This design was run with a modified .lib file in place of the original IHP SG13G2 PDK's. Gate delays, capacitances and power were changed (see the excerpt below), so these are not the results of the original IHP SG13G2. The PDK's .lef, .gds and wire RC files are unchanged.

==> src/rtl/alu_seq.sv <==
// alu_seq: registered, parametrised ALU with a multi-cycle shift-add multiplier.
//
// Ports:
//   clk     in   rising-edge system clock
//   rst     in   asynchronous active-high reset
//   start   in   request; accepted on a clock edge when start=1 and busy=0
//   a, b    in   WIDTH-bit operands, sampled at acceptance
//   sel     in   4-bit opcode, sampled at acceptance (14 = multi-cycle MUL)
//   out     out  WIDTH-bit result (low half of the product for MUL)
//   out_hi  out  high half of the product for MUL, 0 after any other op
//   flag_z  out  out == 0
//   flag_n  out  out msb
//   flag_c  out  carry / borrow / shifted-out bit (product high half != 0 for MUL)
//   flag_v  out  signed overflow
//   busy    out  multiply in progress; start is ignored while high
//   done    out  high for the cycle after results were updated
module alu_seq #(
    parameter int WIDTH = 8,
    parameter int CNT_W = 4
) (
    input  logic             clk,
    input  logic             rst,
    input  logic             start,
    input  logic [WIDTH-1:0] a,
    input  logic [WIDTH-1:0] b,
    input  logic [3:0]       sel,
    output logic [WIDTH-1:0] out,
    output logic [WIDTH-1:0] out_hi,
    output logic             flag_z,
    output logic             flag_n,
    output logic             flag_c,
    output logic             flag_v,
    output logic             busy,
    output logic             done
);

    typedef enum logic [0:0] {
        IDLE = 1'b0,
        MUL  = 1'b1
    } state_t;

    localparam logic [3:0]       OP_MUL = 4'd14;
    localparam logic [WIDTH-1:0] ONE    = WIDTH'(1);

    state_t                 state_r;
    state_t                 state_nxt_s;
    logic [CNT_W-1:0]       cnt_r;
    logic [WIDTH-1:0]       mcand_r;
    // Upper half accumulates partial products, lower half holds the
    // not-yet-consumed multiplier bits; both shift right once per iteration.
    logic [2*WIDTH-1:0]     acc_r;
    logic [2*WIDTH-1:0]     acc_nxt_s;
    logic [WIDTH:0]         step_sum_s;

    logic                   accept_s;
    logic                   op_load_s;
    logic                   mul_load_s;
    logic                   mul_step_s;
    logic                   mul_last_s;

    logic [WIDTH-1:0]       res_s;
    logic [WIDTH:0]         sum_s;
    logic                   c_s;
    logic                   v_s;

    // Signed overflow of x + y (+carry): same-sign operands, result sign differs.
    function automatic logic add_ovf(input logic [WIDTH-1:0] x,
                                     input logic [WIDTH-1:0] y,
                                     input logic [WIDTH-1:0] r);
        return (x[WIDTH-1] == y[WIDTH-1]) && (r[WIDTH-1] != x[WIDTH-1]);
    endfunction

    // Signed overflow of x - y (-borrow): opposite-sign operands, result sign differs from x.
    function automatic logic sub_ovf(input logic [WIDTH-1:0] x,
                                     input logic [WIDTH-1:0] y,
                                     input logic [WIDTH-1:0] r);
        return (x[WIDTH-1] != y[WIDTH-1]) && (r[WIDTH-1] != x[WIDTH-1]);
    endfunction

    assign accept_s = start && !busy;

    // FSM state register.
    always_ff @(posedge clk or posedge rst) begin
        if (rst) begin
            state_r <= IDLE;
        end else begin
            state_r <= state_nxt_s;
        end
    end

    // FSM next-state logic; the last iteration is the one that takes the counter to 0.
    always_comb begin
        state_nxt_s = state_r;
        case (state_r)
            IDLE: begin
                if (accept_s && (sel == OP_MUL)) begin
                    state_nxt_s = MUL;
                end else begin
                    state_nxt_s = IDLE;
                end
            end
            MUL: begin
                if (cnt_r == CNT_W'(1)) begin
                    state_nxt_s = IDLE;
                end else begin
                    state_nxt_s = MUL;
                end
            end
            default: state_nxt_s = IDLE;
        endcase
    end

    // FSM output decode: datapath load/step strobes.
    always_comb begin
        op_load_s  = 1'b0;
        mul_load_s = 1'b0;
        mul_step_s = 1'b0;
        mul_last_s = 1'b0;
        case (state_r)
            IDLE: begin
                if (accept_s) begin
                    mul_load_s = (sel == OP_MUL);
                    op_load_s  = (sel != OP_MUL);
                end else begin
                    mul_load_s = 1'b0;
                    op_load_s  = 1'b0;
                end
            end
            MUL: begin
                mul_step_s = 1'b1;
                mul_last_s = (cnt_r == CNT_W'(1));
            end
            default: begin
                mul_step_s = 1'b0;
            end
        endcase
    end

    // One shift-add iteration: conditionally add the multiplicand, then shift right.
    always_comb begin
        if (acc_r[0]) begin
            step_sum_s = {1'b0, acc_r[2*WIDTH-1:WIDTH]} + {1'b0, mcand_r};
        end else begin
            step_sum_s = {1'b0, acc_r[2*WIDTH-1:WIDTH]};
        end
        acc_nxt_s = {step_sum_s, acc_r[WIDTH-1:1]};
    end

    // Multiplier registers: operand latch, accumulator and iteration counter.
    always_ff @(posedge clk or posedge rst) begin
        if (rst) begin
            mcand_r <= {WIDTH{1'b0}};
            acc_r   <= {(2*WIDTH){1'b0}};
            cnt_r   <= {CNT_W{1'b0}};
        end else if (mul_load_s) begin
            mcand_r <= a;
            acc_r   <= {{WIDTH{1'b0}}, b};
            cnt_r   <= CNT_W'(WIDTH);
        end else if (mul_step_s) begin
            acc_r   <= acc_nxt_s;
            cnt_r   <= cnt_r - CNT_W'(1);
        end else begin
            acc_r   <= acc_r;
            cnt_r   <= cnt_r;
        end
    end

    // Single-cycle result and carry/overflow; flag_c is the chained carry-in for ADC/SBC.
    always_comb begin
        res_s = {WIDTH{1'b0}};
        sum_s = {(WIDTH+1){1'b0}};
        c_s   = 1'b0;
        v_s   = 1'b0;
        case (sel)
            4'd0:  res_s = a;
            4'd1:  res_s = a & b;
            4'd2:  res_s = a | b;
            4'd3:  res_s = ~a;
            4'd4: begin
                sum_s = {1'b0, a} + {1'b0, b};
                res_s = sum_s[WIDTH-1:0];
                c_s   = sum_s[WIDTH];
                v_s   = add_ovf(a, b, res_s);
            end
            4'd5: begin
                sum_s = {1'b0, a} - {1'b0, b};
                res_s = sum_s[WIDTH-1:0];
                c_s   = sum_s[WIDTH];
                v_s   = sub_ovf(a, b, res_s);
            end
            4'd6: begin
                sum_s = {1'b0, a} + {1'b0, ONE};
                res_s = sum_s[WIDTH-1:0];
                c_s   = sum_s[WIDTH];
                v_s   = add_ovf(a, ONE, res_s);
            end
            4'd7: begin
                sum_s = {1'b0, a} - {1'b0, ONE};
                res_s = sum_s[WIDTH-1:0];
                c_s   = sum_s[WIDTH];
                v_s   = sub_ovf(a, ONE, res_s);
            end
            4'd8:  res_s = a ^ b;
            4'd9: begin
                res_s = {a[WIDTH-2:0], 1'b0};
                c_s   = a[WIDTH-1];
            end
            4'd10: begin
                res_s = {1'b0, a[WIDTH-1:1]};
                c_s   = a[0];
            end
            4'd11: begin
                res_s = {a[WIDTH-1], a[WIDTH-1:1]};
                c_s   = a[0];
            end
            4'd12: begin
                sum_s = {1'b0, a} + {1'b0, b} + {{WIDTH{1'b0}}, flag_c};
                res_s = sum_s[WIDTH-1:0];
                c_s   = sum_s[WIDTH];
                v_s   = add_ovf(a, b, res_s);
            end
            4'd13: begin
                sum_s = {1'b0, a} - {1'b0, b} - {{WIDTH{1'b0}}, flag_c};
                res_s = sum_s[WIDTH-1:0];
                c_s   = sum_s[WIDTH];
                v_s   = sub_ovf(a, b, res_s);
            end
            4'd15: res_s = b;
            default: res_s = {WIDTH{1'b0}};
        endcase
    end

    // Result, flag and handshake registers; results hold between completions.
    always_ff @(posedge clk or posedge rst) begin
        if (rst) begin
            out    <= {WIDTH{1'b0}};
            out_hi <= {WIDTH{1'b0}};
            flag_z <= 1'b0;
            flag_n <= 1'b0;
            flag_c <= 1'b0;
            flag_v <= 1'b0;
            busy   <= 1'b0;
            done   <= 1'b0;
        end else if (op_load_s) begin
            out    <= res_s;
            out_hi <= {WIDTH{1'b0}};
            flag_z <= (res_s == {WIDTH{1'b0}});
            flag_n <= res_s[WIDTH-1];
            flag_c <= c_s;
            flag_v <= v_s;
            busy   <= 1'b0;
            done   <= 1'b1;
        end else if (mul_load_s) begin
            busy   <= 1'b1;
            done   <= 1'b0;
        end else if (mul_last_s) begin
            out    <= acc_nxt_s[WIDTH-1:0];
            out_hi <= acc_nxt_s[2*WIDTH-1:WIDTH];
            flag_z <= (acc_nxt_s[WIDTH-1:0] == {WIDTH{1'b0}});
            flag_n <= acc_nxt_s[WIDTH-1];
            flag_c <= (acc_nxt_s[2*WIDTH-1:WIDTH] != {WIDTH{1'b0}});
            flag_v <= 1'b0;
            busy   <= 1'b0;
            done   <= 1'b1;
        end else begin
            done   <= 1'b0;
        end
    end

endmodule

==> config.mk <==
export PLATFORM = ihp-sg13g2
export DESIGN_NAME = alu_seq
export DESIGN_NICKNAME = d
export VERILOG_FILES = /design/src/rtl/alu_seq.sv
export SDC_FILE = /design/constraint.sdc
export NUM_CORES = 1
export LEC_CHECK = 0
export BUFFER_PORTS_ARGS = -buffer_cell sg13g2_buf_2
export CAP_MARGIN = 10
export CORE_MARGIN = 17
export CORE_UTILIZATION = 50
export DETAILED_ROUTE_END_ITERATION = 7
export LIB_FILES = /design/modified/sg13g2_stdcell_typ_1p20V_25C.lib
export PLACE_DENSITY = 0.72
export SETUP_SLACK_MARGIN = 0.15
export SKIP_CTS_REPAIR_TIMING = 1
export SLEW_MARGIN = 20
export SYNTH_ARGS = -nofsm -noshare
export SYNTH_HDL_FRONTEND = slang
export SYNTH_SLANG_ARGS = --single-unit
export TNS_END_PERCENT = 30
==> constraint.sdc <==
create_clock -name clk -period 1.6 [get_ports clk]
set_clock_uncertainty 0.1 [all_clocks]
set_input_delay 0.48 -clock clk [delete_from_list [all_inputs] [get_ports clk]]
set_output_delay 0.48 -clock clk [all_outputs]
set_load 0.01 [all_outputs]
==> ihp-sg13g2_excerpts/config.mk <==
# Excerpt of ihp-sg13g2/config.mk
# A value set with ?= is a default, which the design's own settings replace.
export DONT_USE_CELLS += \
sg13g2_lgcp_1 \
sg13g2_sighold \
sg13g2_slgcp_1 \
sg13g2_dfrbp_2
export CORE_MARGIN ?= 17.5
export PLACE_DENSITY ?= 0.65
export MIN_ROUTING_LAYER    ?= Metal2
export MAX_ROUTING_LAYER    ?= Metal5
==> ihp-sg13g2_excerpts/tech.lef <==
# Excerpt of ihp-sg13g2/lef/sg13g2_tech.lef
LAYER Metal1
  TYPE ROUTING ;
  DIRECTION HORIZONTAL ;
  PITCH 0.42 ;
  WIDTH 0.16 ;
END Metal1
LAYER Metal2
  TYPE ROUTING ;
  DIRECTION VERTICAL ;
  PITCH 0.48 ;
  WIDTH 0.20 ;
END Metal2
LAYER Metal3
  TYPE ROUTING ;
  DIRECTION HORIZONTAL ;
  PITCH 0.42 ;
  WIDTH 0.20 ;
END Metal3
LAYER Metal4
  TYPE ROUTING ;
  DIRECTION VERTICAL ;
  PITCH 0.48 ;
  WIDTH 0.20 ;
END Metal4
LAYER Metal5
  TYPE ROUTING ;
  DIRECTION HORIZONTAL ;
  PITCH 0.42 ;
  WIDTH 0.20 ;
END Metal5
# Excerpt of ihp-sg13g2/lef/sg13g2_stdcell.lef
SITE CoreSite
  CLASS CORE ;
  SIZE 0.48 BY 3.78 ;
END CoreSite
==> ihp-sg13g2_excerpts/setRC.tcl <==
# Excerpt of ihp-sg13g2/setRC.tcl
# Resistance in kohm and capacitance in pF, per um of wire. Final timing uses extracted values instead.
set_layer_rc -layer Metal2 -resistance 2.53519E-03 -capacitance 1.69121E-04
set_layer_rc -layer Metal3 -resistance 1.54329E-03 -capacitance 1.82832E-04
set_layer_rc -layer Metal4 -resistance 6.31424E-04 -capacitance 1.66454E-04
set_layer_rc -layer Metal5 -resistance 6.84051E-04 -capacitance 8.57431E-05
set_wire_rc -signal -resistance 2.07259E-03 -capacitance 1.73072E-04
set_wire_rc -clock -resistance 2.48603E-03 -capacitance 1.44812E-04
==> ihp-sg13g2_excerpts/modified/cells.lib <==
/* modified .lib: these are not the original PDK's values */
/* Excerpt of the modified library that the flow read. It holds, for a selection of cell families,
   the type with the most instances after synthesis of the first run. Some cells of the worst setup
   path after layout of the first run are included. Delay tables are given for some arcs of that
   path, cut to the rows and columns near its slews and loads. Of an arc's conditions, only those
   that set its delay on the path are kept. Further tables are examples, with their first few index
   points only. Other cells, attributes and tables are omitted. */
/* /design/modified/sg13g2_stdcell_typ_1p20V_25C.lib (modified) */
library (sg13g2_stdcell_typ_1p20V_25C) {
  delay_model : table_lookup;
  capacitive_load_unit (1,pf);
  leakage_power_unit : "1pW";
  time_unit : "1ns";
  voltage_unit : "1V";
  input_threshold_pct_fall : 50;
  input_threshold_pct_rise : 50;
  nom_voltage : 1.2;
  output_threshold_pct_fall : 50;
  output_threshold_pct_rise : 50;
  slew_lower_threshold_pct_fall : 20;
  slew_lower_threshold_pct_rise : 20;
  slew_upper_threshold_pct_fall : 80;
  slew_upper_threshold_pct_rise : 80;
  power_lut_template (POWER_7x7ds1) {
    variable_1 : input_transition_time;
    variable_2 : total_output_net_capacitance;
  }
  lu_table_template (TIMING_DELAY_7x7ds1) {
    variable_1 : input_net_transition;
    variable_2 : total_output_net_capacitance;
  }
  power_lut_template (passive_POWER_7x1ds1) {
    variable_1 : input_transition_time;
  }
  cell (sg13g2_a21oi_1) {
    area : 9.072;
    cell_leakage_power : 101.885;
    pin (Y) {
      direction : "output";
      function : "!((A1*A2)+B1)";
      max_capacitance : 0.3;
    }
    pin (A1) {
      direction : "input";
      capacitance : 0.00274267;
    }
    pin (A2) {
      direction : "input";
      capacitance : 0.00277504;
    }
    pin (B1) {
      direction : "input";
      capacitance : 0.00261924;
    }
  }
  cell (sg13g2_a221oi_1) {
    area : 14.5152;
    pin (Y) {
      direction : "output";
      function : "!((A1*A2)+(B1*B2)+C1)";
      max_capacitance : 0.3;
      timing () {
        related_pin : "B1";
        timing_sense : negative_unate;
        timing_type : combinational;
        when : "(A1 * !A2 * B2 * !C1)";
        cell_rise (TIMING_DELAY_7x7ds1) {
          index_1 ("0.0186, 0.0966, 0.174");
          index_2 ("0.001, 0.0234");
          values ( \
            "0.0553526, 0.171815", \
            "0.0708209, 0.189051", \
            "0.0821199, 0.204112" \
          );
        }
      }
    }
    pin (A1) {
      direction : "input";
      capacitance : 0.00269956;
    }
    pin (A2) {
      direction : "input";
      capacitance : 0.00273225;
    }
    pin (B1) {
      direction : "input";
      capacitance : 0.00266132;
    }
    pin (B2) {
      direction : "input";
      capacitance : 0.00274874;
    }
    pin (C1) {
      direction : "input";
      capacitance : 0.00259887;
    }
  }
  cell (sg13g2_and2_1) {
    area : 9.072;
    cell_leakage_power : 137.61;
    pin (X) {
      direction : "output";
      function : "(A*B)";
      max_capacitance : 0.3;
      timing () {
        related_pin : "A";
        timing_sense : positive_unate;
        timing_type : combinational;
        cell_rise (TIMING_DELAY_7x7ds1) {
          index_1 ("0.0186, 0.0966, 0.174");
          index_2 ("0.001, 0.0234");
          values ( \
            "0.0563529, 0.11482", \
            "0.0837141, 0.143008", \
            "0.101669, 0.161666" \
          );
        }
      }
    }
    pin (A) {
      direction : "input";
      capacitance : 0.00256799;
    }
    pin (B) {
      direction : "input";
      capacitance : 0.00256148;
    }
  }
  cell (sg13g2_buf_1) {
    area : 7.2576;
    cell_leakage_power : 58.468;
    pin (X) {
      direction : "output";
      function : "A";
      max_capacitance : 0.3;
    }
    pin (A) {
      direction : "input";
      capacitance : 0.00194652;
    }
  }
  cell (sg13g2_buf_4) {
    area : 14.5152;
    pin (X) {
      direction : "output";
      function : "A";
      max_capacitance : 1.2;
      timing () {
        related_pin : "A";
        timing_sense : positive_unate;
        timing_type : combinational;
        cell_rise (TIMING_DELAY_7x7ds1) {
          index_1 ("0.0186, 0.0966");
          index_2 ("0.001, 0.0936, 0.156");
          values ( \
            "0.0595247, 0.123036, 0.160015", \
            "0.0945521, 0.159057, 0.195843" \
          );
        }
      }
    }
    pin (A) {
      direction : "input";
      capacitance : 0.00318385;
    }
  }
  cell (sg13g2_dfrbpq_1) {
    area : 48.9888;
    cell_leakage_power : 530.937;
    pin (Q) {
      direction : "output";
      function : "IQ";
      max_capacitance : 0.3;
      timing () {
        related_pin : "CLK";
        timing_sense : non_unate;
        timing_type : rising_edge;
        cell_rise (TIMING_DELAY_7x7ds1) {
          index_1 ("0.0186, 0.0966");
          index_2 ("0.001, 0.0234, 0.039");
          values ( \
            "0.121923, 0.172814, 0.2066", \
            "0.151229, 0.202568, 0.236445" \
          );
        }
      }
    }
    pin (CLK) {
      direction : "input";
      capacitance : 0.00365598;
      internal_power () {
        rise_power (passive_POWER_7x1ds1) {
          index_1 ("0.0186, 0.0966");
          values ( \
            "0.00905838, 0.00874161" \
          );
        }
      }
    }
    pin (D) {
      direction : "input";
      capacitance : 0.0018739;
    }
    pin (RESET_B) {
      direction : "input";
      capacitance : 0.00671439;
    }
    ff (IQ,IQN) {
      clear : "RESET_B'";
      clocked_on : "CLK";
      next_state : "D";
    }
  }
  cell (sg13g2_inv_1) {
    area : 5.4432;
    cell_leakage_power : 40.9521;
    pin (Y) {
      direction : "output";
      function : "!(A)";
      max_capacitance : 0.3;
      timing () {
        related_pin : "A";
        timing_sense : negative_unate;
        timing_type : combinational;
        cell_rise (TIMING_DELAY_7x7ds1) {
          index_1 ("0.0186, 0.0966");
          index_2 ("0.001, 0.0234, 0.039");
          values ( \
            "0.0178913, 0.0738603, 0.111479", \
            "0.0346551, 0.11082, 0.149938" \
          );
        }
      }
    }
    pin (A) {
      direction : "input";
      capacitance : 0.00329757;
    }
  }
  cell (sg13g2_mux2_1) {
    area : 18.144;
    cell_leakage_power : 241.412;
    pin (X) {
      direction : "output";
      function : "(!S*A0)+(S*A1)";
      max_capacitance : 0.3;
      timing () {
        related_pin : "A0";
        timing_sense : positive_unate;
        timing_type : combinational;
        cell_rise (TIMING_DELAY_7x7ds1) {
          index_1 ("0.0186, 0.0966, 0.174");
          index_2 ("0.001, 0.0234");
          values ( \
            "0.068431, 0.1296", \
            "0.0991918, 0.160649", \
            "0.120124, 0.182355" \
          );
        }
      }
    }
    pin (A0) {
      direction : "input";
      capacitance : 0.00261372;
    }
    pin (A1) {
      direction : "input";
      capacitance : 0.00271153;
    }
    pin (S) {
      direction : "input";
      capacitance : 0.00474729;
    }
  }
  cell (sg13g2_nand2_1) {
    area : 7.2576;
    cell_leakage_power : 54.4346;
    pin (Y) {
      direction : "output";
      function : "!(A*B)";
      max_capacitance : 0.3;
      timing () {
        related_pin : "A";
        timing_sense : negative_unate;
        timing_type : combinational;
        cell_rise (TIMING_DELAY_7x7ds1) {
          index_1 ("0.0186, 0.0966, 0.174");
          index_2 ("0.001, 0.0234, 0.039");
          values ( \
            "0.0168113, 0.0642766, 0.096271", \
            "0.0323421, 0.0958396, 0.128975", \
            "0.0400927, 0.120848, 0.157941" \
          );
        }
      }
      internal_power () {
        related_pin : "B";
        rise_power (POWER_7x7ds1) {
          index_1 ("0.0186, 0.0966");
          index_2 ("0.001, 0.0234, 0.039");
          values ( \
            "0.0013427, 0.00144426, 0.00142727", \
            "0.0012377, 0.00135056, 0.00135414" \
          );
        }
      }
    }
    pin (A) {
      direction : "input";
      capacitance : 0.00251076;
    }
    pin (B) {
      direction : "input";
      capacitance : 0.00259096;
    }
  }
  cell (sg13g2_nor2_1) {
    area : 7.2576;
    cell_leakage_power : 61.3634;
    pin (Y) {
      direction : "output";
      function : "!(A+B)";
      max_capacitance : 0.3;
    }
    pin (A) {
      direction : "input";
      capacitance : 0.00276702;
    }
    pin (B) {
      direction : "input";
      capacitance : 0.00265634;
    }
  }
  cell (sg13g2_nor3_2) {
    area : 16.3296;
    pin (Y) {
      direction : "output";
      function : "!(A+B+C)";
      max_capacitance : 0.6;
      timing () {
        related_pin : "C";
        timing_sense : negative_unate;
        timing_type : combinational;
        cell_rise (TIMING_DELAY_7x7ds1) {
          index_1 ("0.0186, 0.0966");
          index_2 ("0.001, 0.0468");
          values ( \
            "0.0407422, 0.223103", \
            "0.0611841, 0.248898" \
          );
        }
      }
    }
    pin (A) {
      direction : "input";
      capacitance : 0.00524132;
    }
    pin (B) {
      direction : "input";
      capacitance : 0.00523414;
    }
    pin (C) {
      direction : "input";
      capacitance : 0.00507038;
    }
  }
  cell (sg13g2_o21ai_1) {
    area : 9.072;
    cell_leakage_power : 112.71;
    pin (Y) {
      direction : "output";
      function : "!((A1+A2)*B1)";
      max_capacitance : 0.3;
      timing () {
        related_pin : "A1";
        timing_sense : negative_unate;
        timing_type : combinational;
        cell_fall (TIMING_DELAY_7x7ds1) {
          index_1 ("0.0186, 0.0966");
          index_2 ("0.001, 0.0234");
          values ( \
            "0.0264153, 0.0805889", \
            "0.041731, 0.100636" \
          );
        }
      }
      internal_power () {
        related_pin : "B1";
        rise_power (POWER_7x7ds1) {
          index_1 ("0.0186, 0.0966");
          index_2 ("0.001, 0.0234, 0.039");
          values ( \
            "0.00103568, 0.00134975, 0.00134509", \
            "0.000941892, 0.00120541, 0.00122924" \
          );
        }
      }
    }
    pin (A1) {
      direction : "input";
      capacitance : 0.00360756;
    }
    pin (A2) {
      direction : "input";
      capacitance : 0.00357444;
    }
    pin (B1) {
      direction : "input";
      capacitance : 0.0034343;
    }
  }
  cell (sg13g2_or2_1) {
    area : 9.072;
    cell_leakage_power : 93.0649;
    pin (X) {
      direction : "output";
      function : "(A+B)";
      max_capacitance : 0.3;
      timing () {
        related_pin : "A";
        timing_sense : positive_unate;
        timing_type : combinational;
        cell_rise (TIMING_DELAY_7x7ds1) {
          index_1 ("0.0186, 0.0966, 0.174");
          index_2 ("0.001, 0.0234, 0.039");
          values ( \
            "0.0496027, 0.10766, 0.145881", \
            "0.0823068, 0.140825, 0.179092", \
            "0.103397, 0.16268, 0.200912" \
          );
        }
      }
    }
    pin (A) {
      direction : "input";
      capacitance : 0.00271563;
    }
    pin (B) {
      direction : "input";
      capacitance : 0.00252683;
    }
  }
  cell (sg13g2_xnor2_1) {
    area : 14.5152;
    cell_leakage_power : 181.133;
    pin (Y) {
      direction : "output";
      function : "!(A^B)";
      max_capacitance : 0.3;
      timing () {
        related_pin : "B";
        timing_sense : positive_unate;
        timing_type : combinational;
        when : "A";
        cell_fall (TIMING_DELAY_7x7ds1) {
          index_1 ("0.0186, 0.0966");
          index_2 ("0.001, 0.0234");
          values ( \
            "0.0582713, 0.132184", \
            "0.084206, 0.160073" \
          );
        }
      }
      timing () {
        related_pin : "B";
        timing_sense : non_unate;
        timing_type : combinational;
        cell_fall (TIMING_DELAY_7x7ds1) {
          index_1 ("0.0186, 0.0966, 0.174");
          index_2 ("0.001, 0.0234");
          values ( \
            "0.0337926, 0.111008", \
            "0.0546998, 0.140589", \
            "0.0674915, 0.165792" \
          );
        }
      }
    }
    pin (A) {
      direction : "input";
      capacitance : 0.00657749;
    }
    pin (B) {
      direction : "input";
      capacitance : 0.00595332;
    }
  }
}
The following results are with the modified .lib, not the original.
# Yosys cells after proc, flatten, opt, wreduce, memory -nomap -nowiden
# Index checks and enable logic that the tools add are counted.
[totals]
ramBits = 0
register_bits = 51
n_memories = 0
input_bits = 23
latch_bits = 0
wordCells = 110
mem_bits_ro = 0
output_inout_bits = 22
[op_classes]
eq_ne = 26
shift = 0
n_reduce_logical = 18
addsub = 8
n_mux = 40
div = 0
n_mul = 0
bitwise_logic = 6
n_lt_le_gt_ge = 0
[ops]
columns = ["operator", "count"]
rows = [
  ["8-bit one-hot mux with 15 select lines", 1],
  ["8-bit 2-to-1 mux", 6],
  ["4-bit equality test, second input constant", 8],
  ["16-bit 2-to-1 mux", 2],
  ["1-bit 2-to-1 mux", 25],
  ["8-bit by 8-bit adder with 9-bit output", 2],
  ["4-bit by 3-bit equality test with 1-bit output, second input constant", 4],
  ["8-bit zero test", 2],
  ["8-bit by 1-bit adder with 9-bit output, second input constant", 1],
  ["9-bit by 1-bit adder with 9-bit output", 1],
  ["9-bit 2-to-1 mux", 1],
  ["8-bit by 1-bit subtractor with 9-bit output, second input constant", 1],
  ["8-bit by 8-bit subtractor with 9-bit output", 1],
  ["9-bit by 1-bit subtractor with 9-bit output", 1],
  ["8-bit AND", 1],
  ["4-bit by 1-bit equality test with 1-bit output, second input constant", 2],
  ["4-bit by 2-bit equality test with 1-bit output, second input constant", 2],
  ["1-bit logical AND", 8],
  ["4-bit 2-to-1 mux", 2],
  ["8-bit NOT", 1],
  ["8-bit bitwise OR", 1],
  ["1-bit one-hot mux with 8 select lines", 1],
  ["8-bit nonzero test", 1],
  ["8-bit XOR", 1],
  ["other kinds (14)", 22],
]

# Longest topological paths before layout
# Gate-level depths: netlist of the first run.
[logic_depth]
depth_word = 6
depth_mapped = 13
ltp_nobuf = 10

# Least setup slack after synthesis of the first run
# No wires, ideal clock.
[synth_path]
path_type = "input to register"
startpoint = "input a[2]"
endpoint = "register flag_z"
t_arrival_ns = 1.511
path_slack_ns = -0.100
setup_ns = 0.089
n_path_buf = 1
cell_stages = 11
required_ns = 1.411
path_cell_list = "buf_8 > xnor2_1 > or4_2 > xor2_1 > xnor2_1 > nor2_1 > nor3_2 > nand3b_1 > or2_1 > nor4_2 > a21o_1"
[synth_between]
elab_chain_len = 5
elab_cells_between_ends = 13
cone_classes = "add/sub (6); mux (2); bitwise (4); reduce/logical (1)"
[synth_lines]
columns = ["element", "line", "source"]
rows = [
  ["from (decl)", "24", "input logic [WIDTH-1:0] a,"],
  ["8-bit by 8-bit subtractor with 9-bit output / 8-bit by 8-bit adder with 9-bit output (equally long branches)", "n/a", ""],
  ["9-bit by 1-bit subtractor with 9-bit output / 9-bit by 1-bit adder with 9-bit output (equally long branches)", "223, 217", ""],
  ["8-bit one-hot mux with 15 select lines (*)", "174", "case (sel)"],
  ["8-bit zero test (*)", "247", "flag_z <= (res_s == {WIDTH{1'b0}});"],
  ["1-bit 2-to-1 mux (*)", "244", "end else if (op_load_s) begin"],
  ["to (signal assigned)", "247", ""],
  ["to (signal assigned)", "259", "flag_z <= (acc_nxt_s[WIDTH-1:0] == {WIDTH{1'b0}});"],
  ["to (decl)", "29", "output logic flag_z,"],
]
# Mark *: on every way between the ends. The rest lies on a longest branch, timed or not.
# A chain may end at the register's enable or synchronous reset.

# Final worst setup path of the first run
[layout_path]
startpoint = "input b[1]"
endpoint = "register flag_z"
[layout_between]
elab_chain_len = 5
elab_cells_between_ends = 10
cone_classes = "add/sub (4); mux (2); bitwise (3); reduce/logical (1)"
[layout_lines]
columns = ["element", "line", "source"]
rows = [
  ["from (decl)", "25", "input logic [WIDTH-1:0] b,"],
  ["8-bit by 8-bit subtractor with 9-bit output / 8-bit by 8-bit adder with 9-bit output (equally long branches)", "n/a", ""],
  ["9-bit by 1-bit subtractor with 9-bit output / 9-bit by 1-bit adder with 9-bit output (equally long branches)", "223, 217", ""],
  ["8-bit one-hot mux with 15 select lines (*)", "174", ""],
  ["8-bit zero test (*)", "247", ""],
  ["1-bit 2-to-1 mux (*)", "244", ""],
]
# Marked as above.

# The excerpt's cells in the synthesized netlist of the first run
[synth_cell_usage]
columns = ["cell_type", "count", "total_area_um2"]
rows = [
  ["nand2_1", 86, 624.2],
  ["o21ai_1", 83, 753.0],
  ["nor2_1", 58, 420.9],
  ["dfrbpq_1", 50, 2449.4],
  ["buf_1", 43, 312.1],
  ["a21oi_1", 41, 372.0],
  ["inv_1", 38, 206.8],
  ["xnor2_1", 29, 420.9],
  ["a221oi_1", 19, 275.8],
  ["and2_1", 18, 163.3],
  ["mux2_1", 14, 254.0],
  ["or2_1", 9, 81.6],
  ["buf_4", 2, 29.0],
  ["nor3_2", 1, 16.3],
  ["types not in the excerpt (20)", 200, 2159.7],
  ["all cells", 691, 8539.1],
]

# Cell delays on the worst setup path of the routed design of the first run
# Extracted parasitics: loads include the wires, and delays are computed at the effective capacitance, not at the whole load.
[layout_launch]
path_type = "input to register"
input_arrival_ns = 0.4800
[layout_arcs]
columns = ["cell_type", "arc", "edge_in_out", "wire_delay_in_ns", "input_transition_ns", "fanout", "load_cap_pF", "arc_delay_ns", "out_arrival_ns"]
rows = [
  ["buf_4", "A to X", "rise to rise", 0.0000, 0.0001, 4, 0.0210, 0.0648, 0.5448],
  ["buf_4", "A to X", "rise to rise", 0.0002, 0.0304, 7, 0.0298, 0.0844, 0.6295],
  ["a22oi_1", "A2 to Y", "rise to fall", 0.0002, 0.0380, 3, 0.0177, 0.0742, 0.7039],
  ["nor3_2", "C to Y", "fall to rise", 0.0002, 0.0725, 1, 0.0090, 0.0872, 0.7913],
  ["a21oi_2", "B1 to Y", "rise to fall", 0.0002, 0.0850, 3, 0.0207, 0.0399, 0.8314],
  ["a221oi_1", "B2 to Y", "fall to rise", 0.0008, 0.0529, 3, 0.0207, 0.1718, 1.0039],
  ["buf_2", "A to X", "rise to rise", 0.0004, 0.1819, 3, 0.0140, 0.1178, 1.1220],
  ["o21ai_1", "A1 to Y", "rise to fall", 0.0002, 0.0377, 1, 0.0051, 0.0403, 1.1625],
  ["a21oi_1", "A1 to Y", "fall to rise", 0.0001, 0.0285, 1, 0.0091, 0.0570, 1.2195],
  ["xnor2_1", "B to Y", "rise to fall", 0.0001, 0.0585, 1, 0.0066, 0.0647, 1.2843],
  ["xnor2_1", "B to Y", "fall to fall", 0.0000, 0.0548, 1, 0.0041, 0.0808, 1.3652],
  ["a221oi_1", "B1 to Y", "fall to rise", 0.0000, 0.0389, 2, 0.0084, 0.0981, 1.4632],
  ["a21o_1", "A2 to X", "rise to rise", 0.0001, 0.0986, 1, 0.0057, 0.0774, 1.5407],
]
[layout_path_end]
t_arrival_ns = 1.5408
required_ns = 1.6026
path_slack_ns = 0.0618

The following results are with the modified .lib, not the original.
==> results.py, run 1 <==
metrics = {
    "detailed_routing": {
        "vias_per_cell": 6.29,
        "wl_metal4_um": 1330,
        "drt_iter0_drc": 469,
        "vias": 5524,
        "wl_um": 20400,
        "detail-route-antenna-nets": 0,
        "wl_metal2_um": 10100,
        "firstDrtPassIters": 5,
        "metal3_wirelength_um": 8920,
        "wl_per_cell_um": 23.2,
        "drc_errors": 0,
    },
    "synth": {
        "synth_top_area_share_pct": 28.7,
        "synth_most_common_cell": "nand2_1",
        "synth_cells": 691,
        "synth.area.top_cells": "dfrbpq_1, o21ai_1, nand2_1",
        "syn-num-nets": 714,
        "synthFlopType": "dfrbpq_1",
        "seq_area_frac_synth_pct": 28.7,
        "yosys-top-cells-count": "nand2_1, o21ai_1, nor2_1",
        "synth-seq-cells": 50,
        "syn-mean-instance-area_um2": 12.4,
        "netlist_area_mm2": 0.00854,
        "yosysTopAreaCell": "dfrbpq_1",
        "ys_warn_count": 1,
        "synthDistinctLibCells": 34,
    },
    "sta": {
        "drv_slew": 0,
        "period_needed_ns": 1.54,
        "tightest_slew_ns": 0.307,
        "rsz0062_at_grt": "true",
        "fmax_mhz": 650,
        "drv_fanout": 0,
        "slew_headroom_pct": 87.7,
        "period_share_pct": 96.1,
        "hold_viol_final": 0,
        "setup_viol_count_final": 0,
    },
    "power_and_ir_drop": {
        "internal_power_mw": 2.70,
        "power.switching_mw": 1.56,
        "power.leakage_nw": 364,
        "comb_power_share_pct": 36.9,
        "cellPowerDensity_mw_per_mm2": 418,
        "peakVddDrop_uv": 10900,
        "power_frac_seq_pct": 50.9,
        "power_frac_clock_pct": 12.1,
        "sw_frac_of_total_pct": 36.6,
    },
    "global_route": {
        "antenna_found_initial": 0,
        "grt_remaining_overflow": 0,
        "grt_first_pass_wirelength_um": 32200,
        "grtUsageTotal_pct": 10.2,
        "grt_pass1_vias": 5301,
        "grt_max_degree": 9,
    },
    "floorplan": {
        "initial_utilization_pct": 51.1,
        "die_h_um": 165,
        "rows": 34,
        "ioPinCount": 45,
        "dieArea_mm2": 0.0271,
        "design.core.area_mm2": 0.0167,
        "n_tap_cell": 0,
        "die_x_um": 165,
    },
    "clocking": {
        "clk_path_buf_depth": 2,
        "tritoncts": "built",
        "h-tree-depth": 3,
        "cts.sinks": 50,
        "insertion_delay_ns": 0.19,
        "cts_root_buffer": "buf_4",
        "clk_pin_slew_worst_paths_ns": 0.04,
        "cts_made_buffers": 9,
    },
    "cells_and_area": {
        "final_nets": 897,
        "drive_above_1_share_pct": 12.0,
        "stdcell_area_mm2": 0.0102,
        "fin_cells": 878,
        "seqCellArea_mm2": 0.00245,
        "syn_to_final_growth_pct": 19.2,
        "n_fill_cell": 948,
        "multi_input_area_mm2": 0.00537,
        "diodes": 0,
    },
    "status": {
        "run_status": "completed",
    },
    "hold_path": {
        "hold_depth": 2,
        "holdCritPathClass": "reg -> reg",
    },
    "worst_setup_path": {
        "critPathArrivalTime_ns": 1.54,
        "required_ns": 1.60,
        "path_class": "in -> reg",
        "cp_max_fo": 7,
        "ff2ff_path_depth": 10,
        "cp-start-kind": "input port",
        "worstSetupEndpointType": "register",
    },
    "placement": {
        "dpl.hpwl_um": 16800,
        "finalWeightedCongestion": 0.535,
        "placed_cells": 861,
        "placed_area_mm2": 0.00984,
        "io_buffer_count": 44,
    },
    "job": {
        "cap_violations": 0,
    },
}
power by group through the flow:
stage	registers [mW]	logic, mW	clock network [mW]
2_1_floorplan	2.09	1.02	0
3_3_place_gp	2.17	1.48	0
3_5_place_dp	2.18	1.53	0
4_1_cts	2.16	1.54	0.532
5_1_grt	2.21	1.76	0.570
6_report	2.17	1.57	0.517
stage by stage:
stage	setup TNS (ns)	total power, mW	hold WS [ns]	setup WS (ns)	utilization [%]
after floorplan	-0.100	3.11	0.110	-0.100	-
after global placement	-0.436	3.64	0.0974	-0.0933	58.8
after detailed placement	-0.816	3.71	0.100	-0.169	58.8
after CTS	0	4.23	0.109	0.0202	59.8
after global routing	0	4.53	0.120	0.0120	60.9
final	0	4.26	0.106	0.0618	60.9
flip-flops by register name, indices dropped and copies added, names as in the netlist, 4 cells and up:
signal,flops
acc_r,16
cnt_r,4
out_hi,8
mcand_r,8
out,8
layout make-up:
type / instances / share of cell area [%]
Clock buffer: 9 / 1.28
Sequential cell: 50 / 24.1
Timing Repair Buffer: 238 / 19.5
Clock inverter: 6 / 0.321
Inverter: 38 / 2.05
Multi-Input combinational cell: 537 / 52.8
routing by layer:
metal | share of wire, % | vias up | GRT usage (%)
Metal5 | 0.31 | - | 0
Metal4 | 6.5 | 12 | 0.357
Metal3 | 44 | 229 | 15.7
Metal2 | 49 | 2490 | 26.0
Metal1 | - | 2793 | -
path summary, 6_finish.rpt:
check	start	slack, ns	to
worst max-delay path	b[1]	0.06	flag_z
worst min-delay path	out_hi[6]	0.11	out_hi[6]
worst max register to register	acc_r[9]	0.12	flag_c
worst min register to register	out_hi[6]	0.11	out_hi[6]
max in group asynchronous	rst	0.59	busy
min in group asynchronous	rst	0.40	acc_r[1]
logic make-up after synthesis:
group | after synthesis | synth area share, %
compound gates | 194 | 23.3
xor+xnor | 39 | 6.63
buf+inv | 104 | 8.99
flops | 50 | 28.7
simple gates | 290 | 29.4
mux | 14 | 2.97
layout by cell type (no fill, tap or decap), drive strengths merged, types with 8 or more instances in the layout:
cell type  count
nor3          25
or2            9
nand2         86
inv           44
nand3         21
nand3b         8
mux2          14
a21o          16
nand2b        22
xor2          10
a221oi        19
a21oi         42
a22oi         34
nor2b         13
buf          247
o21ai         83
nor2          59
and2          18
xnor2         29
dfrbpq        50
worst max-delay path, stage by stage:
cell and delay (ns):
buf_4 0.06, buf_4 0.08, a22oi_1 0.07, nor3_2 0.09
a21oi_2 0.04, a221oi_1 0.17, buf_2 0.12, o21ai_1 0.04
a21oi_1 0.06, xnor2_1 0.06, xnor2_1 0.08, a221oi_1 0.10
a21o_1 0.08
No activity file was read; power rests on OpenSTA's default activity.
==> run 2, diff against run 1 <==
- PLACE_DENSITY: 0.72 -> not set
- PLACE_DENSITY_LB_ADDON: not set -> 0.08
The following results are with the modified .lib, not the original.
==> run 2 against run 1 <==
Compared with the run above: sequential power barely moved; global-route usage rose by 0.66 points; combinational power rose by 3%; register-to-register slack improved by 0.04 ns; sequential share of layout area fell by 0.42 points; critical endpoint unchanged; first-iteration DRC count fell by 20%; final cell count rose by 1.5%; total power rose by 1.2%; hold slack improved by 0.0014 ns.
==> results.py, run 2 (synthesized netlist as in run 1, its figures left out) <==
metrics = {
    "status": {
        "run_status": "completed",
    },
    "floorplan": {
        "rows": 34,
        "design.core.area_mm2": 0.0167,
        "ioPinCount": 45,
        "n_tap_cell": 0,
        "initial_utilization_pct": 51.1,
        "die_h_um": 165,
        "die_x_um": 165,
        "dieArea_mm2": 0.0271,
    },
    "worst_setup_path": {
        "critPathArrivalTime_ns": 1.54,
        "cpLargestDelayFamily": "simple AND/OR/NAND/NOR gates",
        "r2r-end": "flag_c",
        "ff2ff_path_depth": 10,
        "cp-start-kind": "input port",
        "slowest_delay_ns": 0.13,
        "worstSetupEndpointType": "register",
        "slowest_stage": "nor4_2",
        "required_ns": 1.61,
        "crit_chain": "buf_16 -> nand2b_1 -> a221oi_1 -> buf_2 -> buf_2 -> inv_1 -> a221oi_1 -> nor2_1 -> and3_1 -> o21ai_1 -> nand4_1 -> nor4_2 -> a21o_1",
        "cp_max_fo": 3,
        "r2r_setup_slack_ns": 0.16,
        "cp.buffers_inverters": 4,
        "path_class": "in -> reg",
        "r2r-start": "mcand_r[1]",
    },
    "sta": {
        "period_share_pct": 95.9,
        "period_needed_ns": 1.53,
        "drv_slew": 0,
        "hold_viol_final": 0,
        "fmax_mhz": 652,
        "drv_fanout": 0,
        "setup_viol_count_final": 0,
        "finalWorstSetupSlack_ns": 0.0660,
        "tightest_slew_ns": 0.312,
        "rsz0062_at_grt": "true",
        "slew_headroom_pct": 87.6,
    },
    "clocking": {
        "insertion_delay_ns": 0.19,
        "cts_root_buffer": "buf_4",
        "cts_made_buffers": 9,
        "cts.sinks": 50,
        "tritoncts": "built",
        "clk_path_buf_depth": 2,
        "clk_pin_slew_worst_paths_ns": 0.05,
        "h-tree-depth": 3,
    },
    "power_and_ir_drop": {
        "cellPowerDensity_mw_per_mm2": 416,
        "power.leakage_nw": 352,
        "p_total_mw": 4.31,
        "peakVddDrop_uv": 17200,
    },
    "global_route": {
        "grt_max_degree": 9,
        "grt_pass1_vias": 5335,
        "grt_remaining_overflow": 0,
        "grt_first_pass_wirelength_um": 33900,
        "grtUsageTotal_pct": 10.9,
        "antenna_found_initial": 0,
    },
    "cells_and_area": {
        "layout_common_cells": "buf_1, nand2_1, o21ai_1, buf_2, nor2_1",
        "final_nets": 910,
        "layout_commonest_cell": "buf_1",
        "drive_above_1_share_pct": 12.1,
        "top_register": "acc_r",
        "syn_to_final_growth_pct": 21.3,
        "n_fill_cell": 951,
        "largest_reg_flops": 16,
        "diodes": 0,
    },
    "placement": {
        "dpl.hpwl_um": 17600,
        "io_buffer_count": 44,
        "place_ws_ns": -0.170,
        "finalWeightedCongestion": 0.498,
    },
    "hold_path": {
        "holdCritPathClass": "reg -> reg",
        "hold_depth": 2,
        "min_from": "out_hi[1]",
        "hold_path_end": "out_hi[1]",
    },
    "detailed_routing": {
        "drt_iter0_drc": 374,
        "wl_per_cell_um": 23.9,
        "firstDrtPassIters": 5,
        "vias_per_cell": 6.30,
        "detail-route-antenna-nets": 0,
        "wl_um": 21300,
        "drc_errors": 0,
        "vias": 5614,
    },
    "job": {
        "cap_violations": 0,
    },
}
run 2: worst max-delay path by stage:
| stage | from | to | slack (ns) | depth (start not counted) |
|---|---|---|---|---|
| finish | a[0] | flag_z | 0.07 | 13 |
| global route | a[2] | flag_z | 0.01 | 12 |
| CTS | acc_r[10] | flag_c | 0.02 | 10 |
| detailed placement | sel[3] | flag_z | -0.17 | 13 |
| global placement | a[0] | flag_z | -0.11 | 12 |
| floorplan | a[2] | flag_z | -0.10 | 11 |
run 2: metrics by stage:
stage	setup TNS, ns	hold slack [ns]	cells	util [%]	cell area [µm²]
floorplan	-0.100	0.110	691	-	8540
global placement	-0.525	0.0996	865	59.0	9860
detailed placement	-0.825	0.0995	866	59.1	9870
CTS	0	0.109	881	60.0	10000
global route	0	0.125	891	62.0	10400
finish	0	0.108	891	62.0	10400
run 2: area by class of cell:
| class | count | area (µm²) | area share [%] |
|---|---|---|---|
| clock buffers | 9 | 131 | 1.26 |
| flip-flops and latches | 50 | 2450 | 23.6 |
| inverters | 38 | 209 | 2.01 |
| clock inverters | 6 | 32.7 | 0.315 |
| multi-input cells | 537 | 5350 | 51.7 |
| repair buffers | 251 | 2190 | 21.1 |
run 2: tightest hold or removal path, stage by stage, from the launching register on:
cell      delay (ns)
dfrbpq_1        0.14
nand2_1         0.02
o21ai_1         0.02
run 2: per-layer routing:
| layer | track usage, % | wire length, µm | vias to the layer above |
|---|---|---|---|
| Metal5 | 0 | 5 | - |
| Metal4 | 0.543 | 1520 | 4 |
| Metal3 | 15.4 | 8840 | 228 |
| Metal2 | 29.2 | 10900 | 2560 |
| Metal1 | - | - | 2822 |
run 2: power breakdown:
part	switching, mW	internal, mW
registers	0.272	1.90
clock network	0.327	0.206
logic	0.991	0.614
